===== src/rtl/i2c_arbiter.sv =====
// Round-robin arbiter and transaction sequencer sharing one i2c_controller among N_REQ clients.
// Optional watchdog: define I2C_ARB_TIMEOUT_EN to abort a stuck transaction after TIMEOUT_CYCLES.
module i2c_arbiter #(
    parameter int N_REQ          = 4,
    parameter int TIMEOUT_CYCLES = 200_000
) (
    input  logic                     CLK,
    input  logic                     NRST,
    input  logic [N_REQ-1:0]         REQ,
    input  logic [7*N_REQ-1:0]       REQ_ADDR,
    input  logic [8*N_REQ-1:0]       REQ_DATA,
    input  logic [N_REQ-1:0]         REQ_RW,
    output logic [N_REQ-1:0]         ACK,
    output logic [N_REQ-1:0]         ERR,
    output logic [7:0]               RDATA,
    output logic [$clog2(N_REQ)-1:0] GNT_ID,
    output logic                     GNT_VALID,
    output logic [7:0]               C_IDATA,
    output logic [6:0]               C_IADDR,
    output logic                     C_RW,
    output logic                     C_IDRDY,
    input  logic                     C_BUSY,
    input  logic [7:0]               C_ODATA,
    input  logic                     C_ODRDY
);

    // state       | meaning
    // S_IDLE      | bus free check, round-robin grant
    // S_LAUNCH    | IDRDY pulse issued, drop it next
    // S_WAIT_BUSY | wait for controller to report busy
    // S_WAIT_DONE | capture read data, wait for busy to fall
    // S_RESP      | ACK/ERR pulse to the granted requester

    localparam int ID_W = $clog2(N_REQ);

    typedef enum logic [2:0] {
        S_IDLE,
        S_LAUNCH,
        S_WAIT_BUSY,
        S_WAIT_DONE,
        S_RESP
    } state_t;

    state_t           state, state_nxt;
    logic [ID_W-1:0]  last, last_nxt;
    logic [N_REQ-1:0] ack_nxt, err_nxt;
    logic [7:0]       rdata_nxt, idata_nxt;
    logic [6:0]       iaddr_nxt;
    logic [ID_W-1:0]  gnt_id_nxt;
    logic             gnt_valid_nxt, rw_nxt, idrdy_nxt;
    logic             found;
    logic [ID_W-1:0]  win;
    logic [ID_W:0]    cand;
    logic             tmo;

    // Search downward so the candidate closest to last+1 is assigned last and wins.
    always_comb begin
        found = 1'b0;
        win   = '0;
        cand  = '0;
        for (int i = N_REQ; i >= 1; i--) begin
            cand = {1'b0, last} + (ID_W+1)'(i);
            if (cand >= (ID_W+1)'(N_REQ))
                cand = cand - (ID_W+1)'(N_REQ);
            if (REQ[cand[ID_W-1:0]]) begin
                found = 1'b1;
                win   = cand[ID_W-1:0];
            end
        end
    end

`ifdef I2C_ARB_TIMEOUT_EN
    localparam int TMR_W = $clog2(TIMEOUT_CYCLES + 1);

    logic [TMR_W-1:0] tmr;

    always_ff @(posedge CLK or negedge NRST) begin
        if (!NRST)
            tmr <= '0;
        else if (state == S_LAUNCH)
            tmr <= TMR_W'(TIMEOUT_CYCLES - 1);
        else if ((state == S_WAIT_BUSY || state == S_WAIT_DONE) && tmr != '0)
            tmr <= tmr - TMR_W'(1);
    end

    assign tmo = (state == S_WAIT_BUSY || state == S_WAIT_DONE) && (tmr == '0);
`else
    logic unused_tmo_cfg;
    assign unused_tmo_cfg = (TIMEOUT_CYCLES != 0);
    assign tmo            = 1'b0;
`endif

    always_comb begin
        state_nxt     = state;
        last_nxt      = last;
        ack_nxt       = '0;
        err_nxt       = '0;
        rdata_nxt     = RDATA;
        gnt_id_nxt    = GNT_ID;
        gnt_valid_nxt = GNT_VALID;
        idata_nxt     = C_IDATA;
        iaddr_nxt     = C_IADDR;
        rw_nxt        = C_RW;
        idrdy_nxt     = 1'b0;
        case (state)
            S_IDLE: begin
                if (!C_BUSY && found) begin
                    iaddr_nxt     = REQ_ADDR[int'(win)*7 +: 7];
                    idata_nxt     = REQ_DATA[int'(win)*8 +: 8];
                    rw_nxt        = REQ_RW[win];
                    gnt_id_nxt    = win;
                    gnt_valid_nxt = 1'b1;
                    idrdy_nxt     = 1'b1;
                    state_nxt     = S_LAUNCH;
                end
            end
            S_LAUNCH: state_nxt = S_WAIT_BUSY;
            S_WAIT_BUSY: begin
                if (C_BUSY) begin
                    state_nxt = S_WAIT_DONE;
                end else if (tmo) begin
                    ack_nxt[GNT_ID] = 1'b1;
                    err_nxt[GNT_ID] = 1'b1;
                    last_nxt        = GNT_ID;
                    state_nxt       = S_RESP;
                end
            end
            S_WAIT_DONE: begin
                // A timeout leaves RDATA untouched; a busy fall wins over a timeout.
                if (C_ODRDY && !(C_BUSY && tmo))
                    rdata_nxt = C_ODATA;
                if (!C_BUSY) begin
                    ack_nxt[GNT_ID] = 1'b1;
                    last_nxt        = GNT_ID;
                    state_nxt       = S_RESP;
                end else if (tmo) begin
                    ack_nxt[GNT_ID] = 1'b1;
                    err_nxt[GNT_ID] = 1'b1;
                    last_nxt        = GNT_ID;
                    state_nxt       = S_RESP;
                end
            end
            S_RESP: begin
                gnt_valid_nxt = 1'b0;
                state_nxt     = S_IDLE;
            end
            default: state_nxt = S_IDLE;
        endcase
    end

    always_ff @(posedge CLK or negedge NRST) begin
        if (!NRST) begin
            state     <= S_IDLE;
            last      <= ID_W'(N_REQ - 1);
            ACK       <= '0;
            ERR       <= '0;
            RDATA     <= '0;
            GNT_ID    <= '0;
            GNT_VALID <= 1'b0;
            C_IDATA   <= '0;
            C_IADDR   <= '0;
            C_RW      <= 1'b0;
            C_IDRDY   <= 1'b0;
        end else begin
            state     <= state_nxt;
            last      <= last_nxt;
            ACK       <= ack_nxt;
            ERR       <= err_nxt;
            RDATA     <= rdata_nxt;
            GNT_ID    <= gnt_id_nxt;
            GNT_VALID <= gnt_valid_nxt;
            C_IDATA   <= idata_nxt;
            C_IADDR   <= iaddr_nxt;
            C_RW      <= rw_nxt;
            C_IDRDY   <= idrdy_nxt;
        end
    end

endmodule

===== config.mk =====
export PLATFORM = ihp-sg13g2
export DESIGN_NAME = i2c_arbiter
export DESIGN_NICKNAME = d
export VERILOG_FILES = /design/src/rtl/i2c_arbiter.sv
export SDC_FILE = /design/constraint.sdc
export NUM_CORES = 1
export LEC_CHECK = 0
export BUFFER_PORTS_ARGS = -buffer_cell sg13g2_buf_1
export CORE_ASPECT_RATIO = 1.25
export CORE_MARGIN = 20
export CORE_UTILIZATION = 46
export CTS_CLUSTER_DIAMETER = 60
export DETAILED_ROUTE_END_ITERATION = 10
export PLACE_DENSITY = 0.82
export SLEW_MARGIN = 0
export SYNTH_ARGS = -nofsm -noshare
export SYNTH_HDL_FRONTEND = slang
export SYNTH_SLANG_ARGS = --single-unit

===== constraint.sdc =====
create_clock -name CLK -period 1.7 [get_ports CLK]
set_input_delay 0.34 -clock CLK [delete_from_list [all_inputs] [get_ports CLK]]
set_output_delay 0.34 -clock CLK [all_outputs]
set_load 0.03 [all_outputs]

# Word level (Yosys, flattened, before mapping)
# Cells that the tools add are included.
# word_totals
memories	0
wordCells	85
ramBits	0
latchBits	0
rom_bits	0
regBits	37
# classes
addsub	8
n_mux	35
n_mul	1
shift	2
bitwise	1
order_cmp	11
reduce_logical	10
n_eq_ne	7
div	0
# ops
cell	count
variable part select 32 x 6 -> 8 bit	1
variable part select 28 x 6 -> 7 bit	1
less-than comparator 2 x 3 -> 1 bit (second input constant)	6
2-to-1 mux 2 bit	9
2-to-1 mux 1 bit	13
>= comparator 3 bit (second input constant)	4
one-hot mux 3 bit (4 select lines)	1
binary-select mux 1 bit (select 2 bit)	5
2-to-1 mux 3 bit	3
2-to-1 mux 4 bit	2
AND reduction 2 bit	4
subtractor 2 x 1 -> 2 bit (second input constant)	4
adder 2 x 2 -> 3 bit (second input constant)	2
equality test 3 x 2 -> 1 bit (second input constant)	2
inequality test 2 bit (second input constant)	3
multiplier 2 x 3 -> 5 bit (second input constant)	1
adder 2 x 1 -> 3 bit (second input constant)	1
adder 2 x 3 -> 3 bit (second input constant)	1
equality test 3 x 1 -> 1 bit (second input constant)	1
equality test 3 bit (second input constant)	1
zero test 3 bit	1
AND reduction 3 bit	1
demux 1 bit (select 2 bit)	1
>= comparator 2 x 1 -> 1 bit (second input constant)	1
5 further kinds	6

# Depth between registers and ports, before layout
# Gate-level depths: netlist of the first run.
# logic_depth
depth_word	12
ltp_mapped	7

# Worst setup path before layout of the first run
# No wires, ideal clock.
# synth_path
path_type	input port to flip-flop
startpoint	input port REQ[1]
endpoint	register C_IADDR[4]
cell_stages	6
arrival_ns	1.201
slack_ns	0.377
setup_time_ns	0.122
required_ns	1.578
path_cell_list	or2_1 -> a221oi_1 -> buf_8 -> buf_16 -> mux4_1 -> mux2_1
# synth_via
elab_chain_len	8
# synth_rtl
element	line	source
start: declaration	9	input logic [N_REQ-1:0] REQ,
binary-select mux 1 bit (select 2 bit)	65	if (REQ[cand[ID_W-1:0]]) begin
2-to-1 mux 1 bit (not written as such)	65	
2-to-1 mux 2 bit or 2-to-1 mux 1 bit (tied branches) (4 in a row)	65	
multiplier 2 x 3 -> 5 bit or logical AND 1 bit (tied branches)	108, 107	
variable part select 28 x 6 -> 7 bit or AND reduction 2 bit (tied branches)	-	
end signal: assignment	173	C_IADDR <= iaddr_nxt;
end: declaration	19	output logic [6:0] C_IADDR,
# Several ways; a longest one is shown, not always the timed one. The select of a mux whose other input is x is not followed.
# A chain may end at the register's enable or synchronous reset.

# Worst setup path in the final report of the first run
# layout_path
startpoint	register last[0]
endpoint	register C_RW
# layout_via
elab_chain_len	11
# layout_rtl
element	line	source
start: declaration	45	logic [ID_W-1:0] last, last_nxt;
start signal: assignment	154	last <= ID_W'(N_REQ - 1);
start signal: assignment	166	last <= last_nxt;
adder 2 x 3 -> 3 bit	62	cand = {1'b0, last} + (ID_W+1)'(i);
>= comparator 3 bit or subtractor 2 x 1 -> 2 bit (tied branches)	63, 64	
2-to-1 mux 2 bit	63	if (cand >= (ID_W+1)'(N_REQ))
binary-select mux 1 bit (select 2 bit)	65	
2-to-1 mux 1 bit (not written as such)	65	
2-to-1 mux 2 bit or 2-to-1 mux 1 bit (tied branches) (4 in a row)	65	
binary-select mux 1 bit (select 2 bit) or logical AND 1 bit (tied branches)	110, 107	
2-to-1 mux 1 bit (not written as such) or AND reduction 2 bit (tied branches)	-	
end signal: assignment	174	C_RW <= rw_nxt;
end: declaration	20	output logic C_RW,
# Several ways; a longest one is shown, not always the timed one. The select of a mux whose other input is x is not followed.

==> metrics.md, run 1 <==
| Metric | Value |
|---|---|
| Tmin final | `1.26 ns` |
| DR pass1 iterations | `4` |
| Overall die height | `136 µm` |
| DRC viols | `0` |
| Post-DP HPWL | `6.96 mm` |
| Leading cell type in the layout, fill and taps excluded | `buf_1` |
| Rows | `24` |
| Die W | `117 µm` |
| Outcome | `complete, no violations` |
| Share of layout cells above drive strength 1 | `6.49%` |
| # fillers | `368` |
| TAP cells | `0` |
| Routed WL | `7.82 mm` |
| Yosys reg bits | `37` |
| Final setup TNS | `0 ns` |
| TritonCTS buffer count | `9` |
| Worst-path clk slew | `0.04 ns` |
| Crit path max fanout | `8` |
| Worst Path Required | `1.81 ns` |
| Vias in the first global route | `1509` |
| Worst-Margin Slew | `0.341 ns` |
| IO Count | `116` |
| CTS Root Cell | `buf_4` |
| Gp weighted congestion | `0.584` |
| Largest net degree at the start of global routing | `9` |
| Max Cap Viol | `0` |
| Startpoint Class | `flip-flop` |
| Die area | `0.0158 mm²` |
| Fmax | `797 MHz` |
| Worst VDD drop | `7.71 mV` |
| Most frequent cells in the layout | `buf_1, dfrbpq_1, mux2_1` |
| Pwr/cell area | `837 mW/mm²` |
| Post-Syn Instances | `130` |
| Fin area | `0.00437 mm²` |
| Starting Density | `48.7%` |
| Worst setup startpoint | `last[0]` |
| Max_slew headroom | `86.4%` |
| Area growth, synth to finish | `29.6%` |
| CP endpoint kind | `flip-flop` |
| Unique masters post-synth | `22` |
| CTS H-tree lvls | `3` |
| Reg2reg end | `C_RW` |
| Port Buf Inserts | `111` |
| Tcrit/Tclk final | `73.8%` |
| Setup-failing EPs final | `0` |
| Clock Sink Count | `37` |
| Register area share after synthesis | `53.7%` |
| CTS Buffer Depth | `2` |
| Critical path class | `reg -> reg` |
| Tot GR Track Use | `6.94%` |
| Routed len/inst | `29.8 µm` |
| Via total after detailed routing | `1442` |
| CORE AREA | `0.00692 mm²` |
| Hold Path End | `RDATA[2]` |
| Max-slew violations | `0` |
| Routed vias/inst | `5.50` |
| Unrepaired setup endpoints after global routing | `false` |
| Hold Fails Final Rpt | `0` |
| Gr ovfl total | `0` |
| Reg2reg path depth | `6` |
| First-pass GRT wire length | `11.3 mm` |
| Fin Hold WS | `0.314 ns` |
| Setup bufs post-CTS | `0` |
| Worst Min Path Start | `C_ODATA[2]` |
| Final nets | `341` |
| Hold_buf cts | `0` |
| Syn Area/Cell | `26.0 µm²` |
| R2r startpoint | `last[0]` |
| Post-CTS sizing | `0` |
| TritonCTS clock tree | `built` |
| Detailed Route Iter0 Violations | `106` |
| Initial antenna violation count | `0` |
| Cell Area, Synth | `0.00337 mm²` |
| Worst skew pair latency | `0.22 ns` |
| Pins over their fanout limit | `0` |
| Area after DPL | `0.00423 mm²` |
| Leakage | `180 nW` |
| Hold Path Depth | `2` |
| Layout Skew | `0.00416 ns` |
| Antenna Nets Post-Route | `0` |
| Worst EP arrival | `1.36 ns` |
| Hold Path Class | `in -> reg` |
| Worst reg2reg setup slack | `0.44 ns` |
| Synth Warn # | `1` |
| Diode count | `0` |
## final cells by class
| cell class | count | area, µm² | share of cell area [%] |
|---|---|---|---|
| sequential | 37 | 1810 | 41.5 |
| multi-input combinational | 80 | 1420 | 32.4 |
| timing repair buffer | 127 | 958 | 21.9 |
| clock buffer | 9 | 131 | 2.99 |
| tie | 4 | 29.0 | 0.664 |
| clock inverter | 3 | 16.3 | 0.373 |
| inverter | 2 | 10.9 | 0.249 |
## Yosys cell counts
master	count	area share, %
nand3_1	1	0.27
nor2b_1	3	0.81
or2_1	2	0.54
and3_1	1	0.38
nor2_1	10	2.2
mux4_1	16	18
a221oi_1	1	0.43
a21oi_1	7	1.9
mux2_1	25	13
inv_1	2	0.32
nor3_2	2	0.97
buf_16	1	1.3
o21ai_1	4	1.1
and2_1	1	0.27
dfrbpq_1	37	54
nand2_1	4	0.86
nand2b_1	1	0.27
tielo	1	0.22
buf_8	1	0.70
nor3_1	2	0.54
buf_1	7	1.5
buf_2	1	0.27
## sequential cells by signal, indices dropped and copies added (netlist names)
name / count
GNT_VALID: 1
C_IDRDY: 1
C_RW: 1
GNT_ID: 2
C_IDATA: 8
RDATA: 8
ACK: 4
state: 3
C_IADDR: 7
last: 2
## metrics by stage
step | utilization (%) | cells | total power, mW | setup WS, ns
4_1_cts | 63.2 | 262 | 3.70 | 0.441
5_1_grt | 63.2 | 262 | 3.83 | 0.357
2_1_floorplan | - | 133 | 2.95 | 0.377
6_report | 63.2 | 262 | 3.66 | 0.445
3_3_place_gp | 61.0 | 250 | 3.28 | 0.269
3_5_place_dp | 61.0 | 250 | 3.32 | 0.231
## routing by layer
| metal | wire (µm) | global-route usage (%) |
|---|---|---|
| Metal3 | 2990 | 8.85 |
| Metal5 | 0 | 0 |
| Metal2 | 4700 | 20.7 |
| Metal4 | 130 | 0.0622 |
## where the power goes
group | switching [mW] | internal (mW) | total (mW)
combinational | 0.716 | 0.722 | 1.44
sequential | 0.139 | 1.70 | 1.84
clock | 0.184 | 0.199 | 0.383
total | 1.04 | 2.62 | 3.66
## critical path, cell delays in order (launching register included)
cell,delay [ns]
dfrbpq_1,0.23
a21oi_1,0.08
o21ai_1,0.05
nor2b_1,0.21
buf_1,0.27
mux4_1,0.19
mux2_1,0.11
## cells by family (layout without fill, tap and decap cells)
| family | count (synthesis) | in the layout | synth area share (%) |
|---|---|---|---|
| buffers and inverters | 12 | 141 | 4.14 |
| muxes | 41 | 41 | 31.5 |
| and+or+nand+nor | 27 | 27 | 7.04 |
| DFF | 37 | 37 | 53.7 |
| AOI/OAI and AO/OA | 12 | 12 | 3.39 |
| other | 1 | 4 | 0.215 |
## how the worst max path moves through the flow
stage	end	depth (start not counted)	slack, ns
3_5_place_dp	C_RW	7	0.23
3_3_place_gp	C_IADDR[3]	7	0.27
5_1_grt	C_IDATA[5]	6	0.36
4_1_cts	C_RW	6	0.44
2_1_floorplan	C_IADDR[4]	6	0.38
6_report	C_RW	6	0.44
(Power assumes the default switching activity.)
==> inputs of run 2 (changes only) <==
--- a/config.mk
+++ b/config.mk
@@ -5,13 +5,14 @@
 export SDC_FILE = /design/constraint.sdc
 export NUM_CORES = 1
 export LEC_CHECK = 0
+export ABC_AREA = 1
 export BUFFER_PORTS_ARGS = -buffer_cell sg13g2_buf_1
 export CORE_ASPECT_RATIO = 1.25
 export CORE_MARGIN = 20
-export CORE_UTILIZATION = 46
+export CORE_UTILIZATION = 45
 export CTS_CLUSTER_DIAMETER = 60
 export DETAILED_ROUTE_END_ITERATION = 10
-export PLACE_DENSITY = 0.82
+export PLACE_DENSITY = 0.78
 export SLEW_MARGIN = 0
 export SYNTH_ARGS = -nofsm -noshare
 export SYNTH_HDL_FRONTEND = slang
==> constraint.sdc (replaced) <==
create_clock -name CLK -period 1.1 [get_ports CLK]
set_input_delay 0.22 -clock CLK [delete_from_list [all_inputs] [get_ports CLK]]
set_output_delay 0.22 -clock CLK [all_outputs]
set_load 0.03 [all_outputs]
==> run 2 against run 1 <==
  * The run now ends with setup timing unresolved
  * Critical path type unchanged
  * Combinational power grew to 3.9 times the previous value
  * Critical endpoint is now C_IDATA[5]
  * Global-route usage rose by 0.48 points
  * Largest power group is now combinational logic
  * Sequential cell count unchanged
  * Sequential power up 51%
  * Register-to-register slack worse by 0.63 ns
  * Highest routed layer unchanged
  * Clock power rose by 69%
  * Synthesized cell count rose to 2.6 times the previous value
  * First-iteration DRC count shrank 23%
  * Count of clock-buffer cells in the layout up 4
  * Cell count up 96%
  * Core utilization increased by 3.4 points
  * Maximum frequency shrank 2.7%
==> metrics.md, run 2 <==
| Metric | Value |
|---|---|
| Crit path to | `C_IDATA[5]` |
| Area after DPL | `0.00569 mm²` |
| Die W | `130 µm` |
| Routed length on Metal3 | `4.30 mm` |
| Reg2reg path depth | `16` |
| Tcrit/Tclk final | `117%` |
| CTS Root Cell | `buf_4` |
| Max-slew violations | `0` |
| Via total after detailed routing | `2562` |
| Worst reg2reg setup slack | `-0.19 ns` |
| Unrepaired setup endpoints after global routing | `true` |
| Largest family of logic cells by synthesized area | `simple AND/OR/NAND/NOR gates` |
| Unique masters post-synth | `26` |
| Largest net degree at the start of global routing | `9` |
| Clock Sink Count | `37` |
| Grt Metal4 use | `0.0237%` |
| Worst skew pair latency | `0.22 ns` |
| Hold Fails Final Rpt | `0` |
| Fin area | `0.00629 mm²` |
| Cell Area, Synth | `0.00453 mm²` |
| Leakage | `236 nW` |
| Critical path class | `reg -> reg` |
| Crit path max fanout | `8` |
| Reg2reg end | `C_IDATA[5]` |
| CTS Buffer Depth | `2` |
| Port Buf Inserts | `111` |
| Initial antenna violation count | `0` |
| Startpoint Class | `flip-flop` |
| DRC viols | `0` |
| Final setup TNS | `-2.93 ns` |
| Hold Path Class | `in -> reg` |
| Yosys reg bits | `37` |
| Worst VDD drop | `23.1 mV` |
| TritonCTS buffer count | `9` |
| # fillers | `526` |
| Rows | `28` |
| Leading area contributor after synthesis | `dfrbpq_1` |
| Worst setup startpoint | `last[0]` |
| XOR/XNOR Fraction of Synth Area | `0.641%` |
| CORE AREA | `0.00945 mm²` |
| Setup-failing EPs final | `21` |
| Pins over their fanout limit | `0` |
| Max Cap Viol | `0` |
| DR pass1 iterations | `4` |
| Routed len/inst | `20.9 µm` |
| Worst setup margin | `-0.190 ns` |
| Post-Syn Instances | `343` |
| IO Count | `116` |
| Post-place setup slack | `-0.387 ns` |
| Register area share after synthesis | `40.0%` |
| TAP cells | `0` |
| Share of layout cells above drive strength 1 | `22.8%` |
| Most frequent cell after synthesis | `nand2_1` |
| Worst-path clk slew | `0.04 ns` |
| Metal4 wire len | `129 µm` |
| First-pass GRT wire length | `16.7 mm` |
| Antenna Nets Post-Route | `0` |
| Synth Warn # | `1` |
| Compound-Gate Fraction of Synth Area | `2.12%` |
| CP endpoint kind | `flip-flop` |
| Die area | `0.0197 mm²` |
| Routed vias/inst | `4.98` |
| Top cells by area, synth | `dfrbpq_1, nand2_1, nand2_2` |
| Diode count | `0` |
| Pwr/cell area | `1450 mW/mm²` |
| GRT busiest layer | `Metal2` |
| Synth top cells by count | `nand2_1, nand2_2, dfrbpq_1` |
| Simple-gate portion of the synthesized area | `45.6%` |
| Routed WL | `10.7 mm` |
| Metal3 usage | `10.4%` |
| Worst Path Required | `1.20 ns` |
| Main synth FF type | `dfrbpq_1` |
| Tot GR Track Use | `7.42%` |
| Overall die height | `152 µm` |
| Most frequent cells in the layout | `buf_1, nand2_1, nand2_2` |
| Leading cell type in the layout, fill and taps excluded | `buf_1` |
| Area growth, synth to finish | `38.9%` |
| Fmax | `775 MHz` |
| Worst EP arrival | `1.39 ns` |
| Worst-Margin Slew | `0.210 ns` |
| Outcome | `complete, but fails checks` |
| Wl on Metal2 | `6.31 mm` |
| R2r startpoint | `last[0]` |
| Post-synthesis mux area share | `3.21%` |
| Biggest regs | `C_IDATA x8, RDATA x8, C_IADDR x7` |
| Max_slew headroom | `91.6%` |
| Gp weighted congestion | `0.585` |
| CTS H-tree lvls | `3` |
| Vias in the first global route | `2665` |
| Tmin final | `1.29 ns` |
| Detailed Route Iter0 Violations | `82` |
| Grt Metal2 use | `20.6%` |
| TritonCTS clock tree | `built` |
| Violated checks | `setup timing` |
| Syn Area/Cell | `13.2 µm²` |
| Share of the synthesized area in the top cell type | `40.0%` |
| Gr ovfl total | `0` |
| Final nets | `589` |
| Starting Density | `47.9%` |
| Post-DP HPWL | `9.11 mm` |
| Layout Skew | `0.00545 ns` |
## run 2: changes by cell type after synthesis, sizes merged, moves of 6 or more
cell | before | now
nor2 | 10 | 16
buf | 10 | 20
nand2 | 4 | 194
nand3 | 1 | 35
mux4 | 16 | 0
mux2 | 25 | 8
inv | 2 | 16
## run 2: worst min path at each step
stage               start          to  slack (ns)  cells after the start
2_1_floorplan        NRST      ACK[0]        0.32                      0
3_3_place_gp    GNT_ID[1]      ACK[0]        0.27                      1
3_5_place_dp   C_IADDR[0]  C_IADDR[0]        0.28                      2
4_1_cts        C_ODATA[4]    RDATA[4]        0.18                      2
5_1_grt        C_ODATA[4]    RDATA[4]        0.16                      2
6_report       C_ODATA[4]    RDATA[4]        0.19                      2
## run 2: cells by family after synthesis
logic type	Yosys count
simple gates	249
flops	37
buf+inv	36
compound gates	10
mux	8
xor+xnor	2
other cells	1
## run 2: layout make-up
| type | instances | area, µm² | share of cell area [%] |
|---|---|---|---|
| tie cells | 4 | 29.0 | 0.462 |
| multi-input cells | 269 | 2410 | 38.3 |
| flip-flops and latches | 37 | 1810 | 28.9 |
| inverters | 16 | 114 | 1.82 |
| clock buffers | 13 | 160 | 2.54 |
| clock inverters | 3 | 16.3 | 0.260 |
| repair buffers | 172 | 1740 | 27.7 |
## run 2: power by group
part	switching (mW)	internal (mW)	total (mW)
combinational	2.97	2.70	5.68
clock	0.300	0.348	0.648
sequential	0.188	2.58	2.77
total	3.46	5.63	9.09
## run 2: per-stage QoR
| step | power, mW | util, % | instances | hold WS [ns] |
|---|---|---|---|---|
| final | 9.09 | 66.5 | 514 | 0.185 |
| after detailed placement | 7.38 | 60.2 | 490 | 0.282 |
| after global routing | 9.70 | 66.5 | 514 | 0.165 |
| after floorplan | 6.06 | - | 346 | 0.317 |
| after CTS | 8.43 | 63.6 | 510 | 0.177 |
| after global placement | 7.23 | 60.2 | 489 | 0.275 |
## run 2: critical path: stages, from the launching register on
cell and delay [ns]:
dfrbpq_2 0.19, buf_8 0.09, inv_8 0.03, nand2_1 0.06, nand2_1 0.05, nand2_1 0.08
nand2_2 0.05, nand2b_2 0.07, buf_2 0.10, buf_8 0.09, buf_8 0.08, nand3_1 0.04
nand2_1 0.05, nand2_1 0.04, nand2_1 0.06, nand2_1 0.04, nand2_1 0.05
## run 2: per-layer routing
metal	up-vias	part of all wire [%]
Metal1	1424	-
Metal2	1105	59
Metal3	33	40
Metal4	0	1.2
Metal5	-	0
## run 2: timing repair
| action | 4_1_cts | 5_1_grt |
|---|---|---|
| pin swaps | 29 | 17 |
| hold buffers | 0 | 0 |
| resized for setup | 11 | 41 |
| setup buffers | 4 | 5 |
| cloned | 0 | 0 |
| setup endpoints to repair | 22 | 24 |
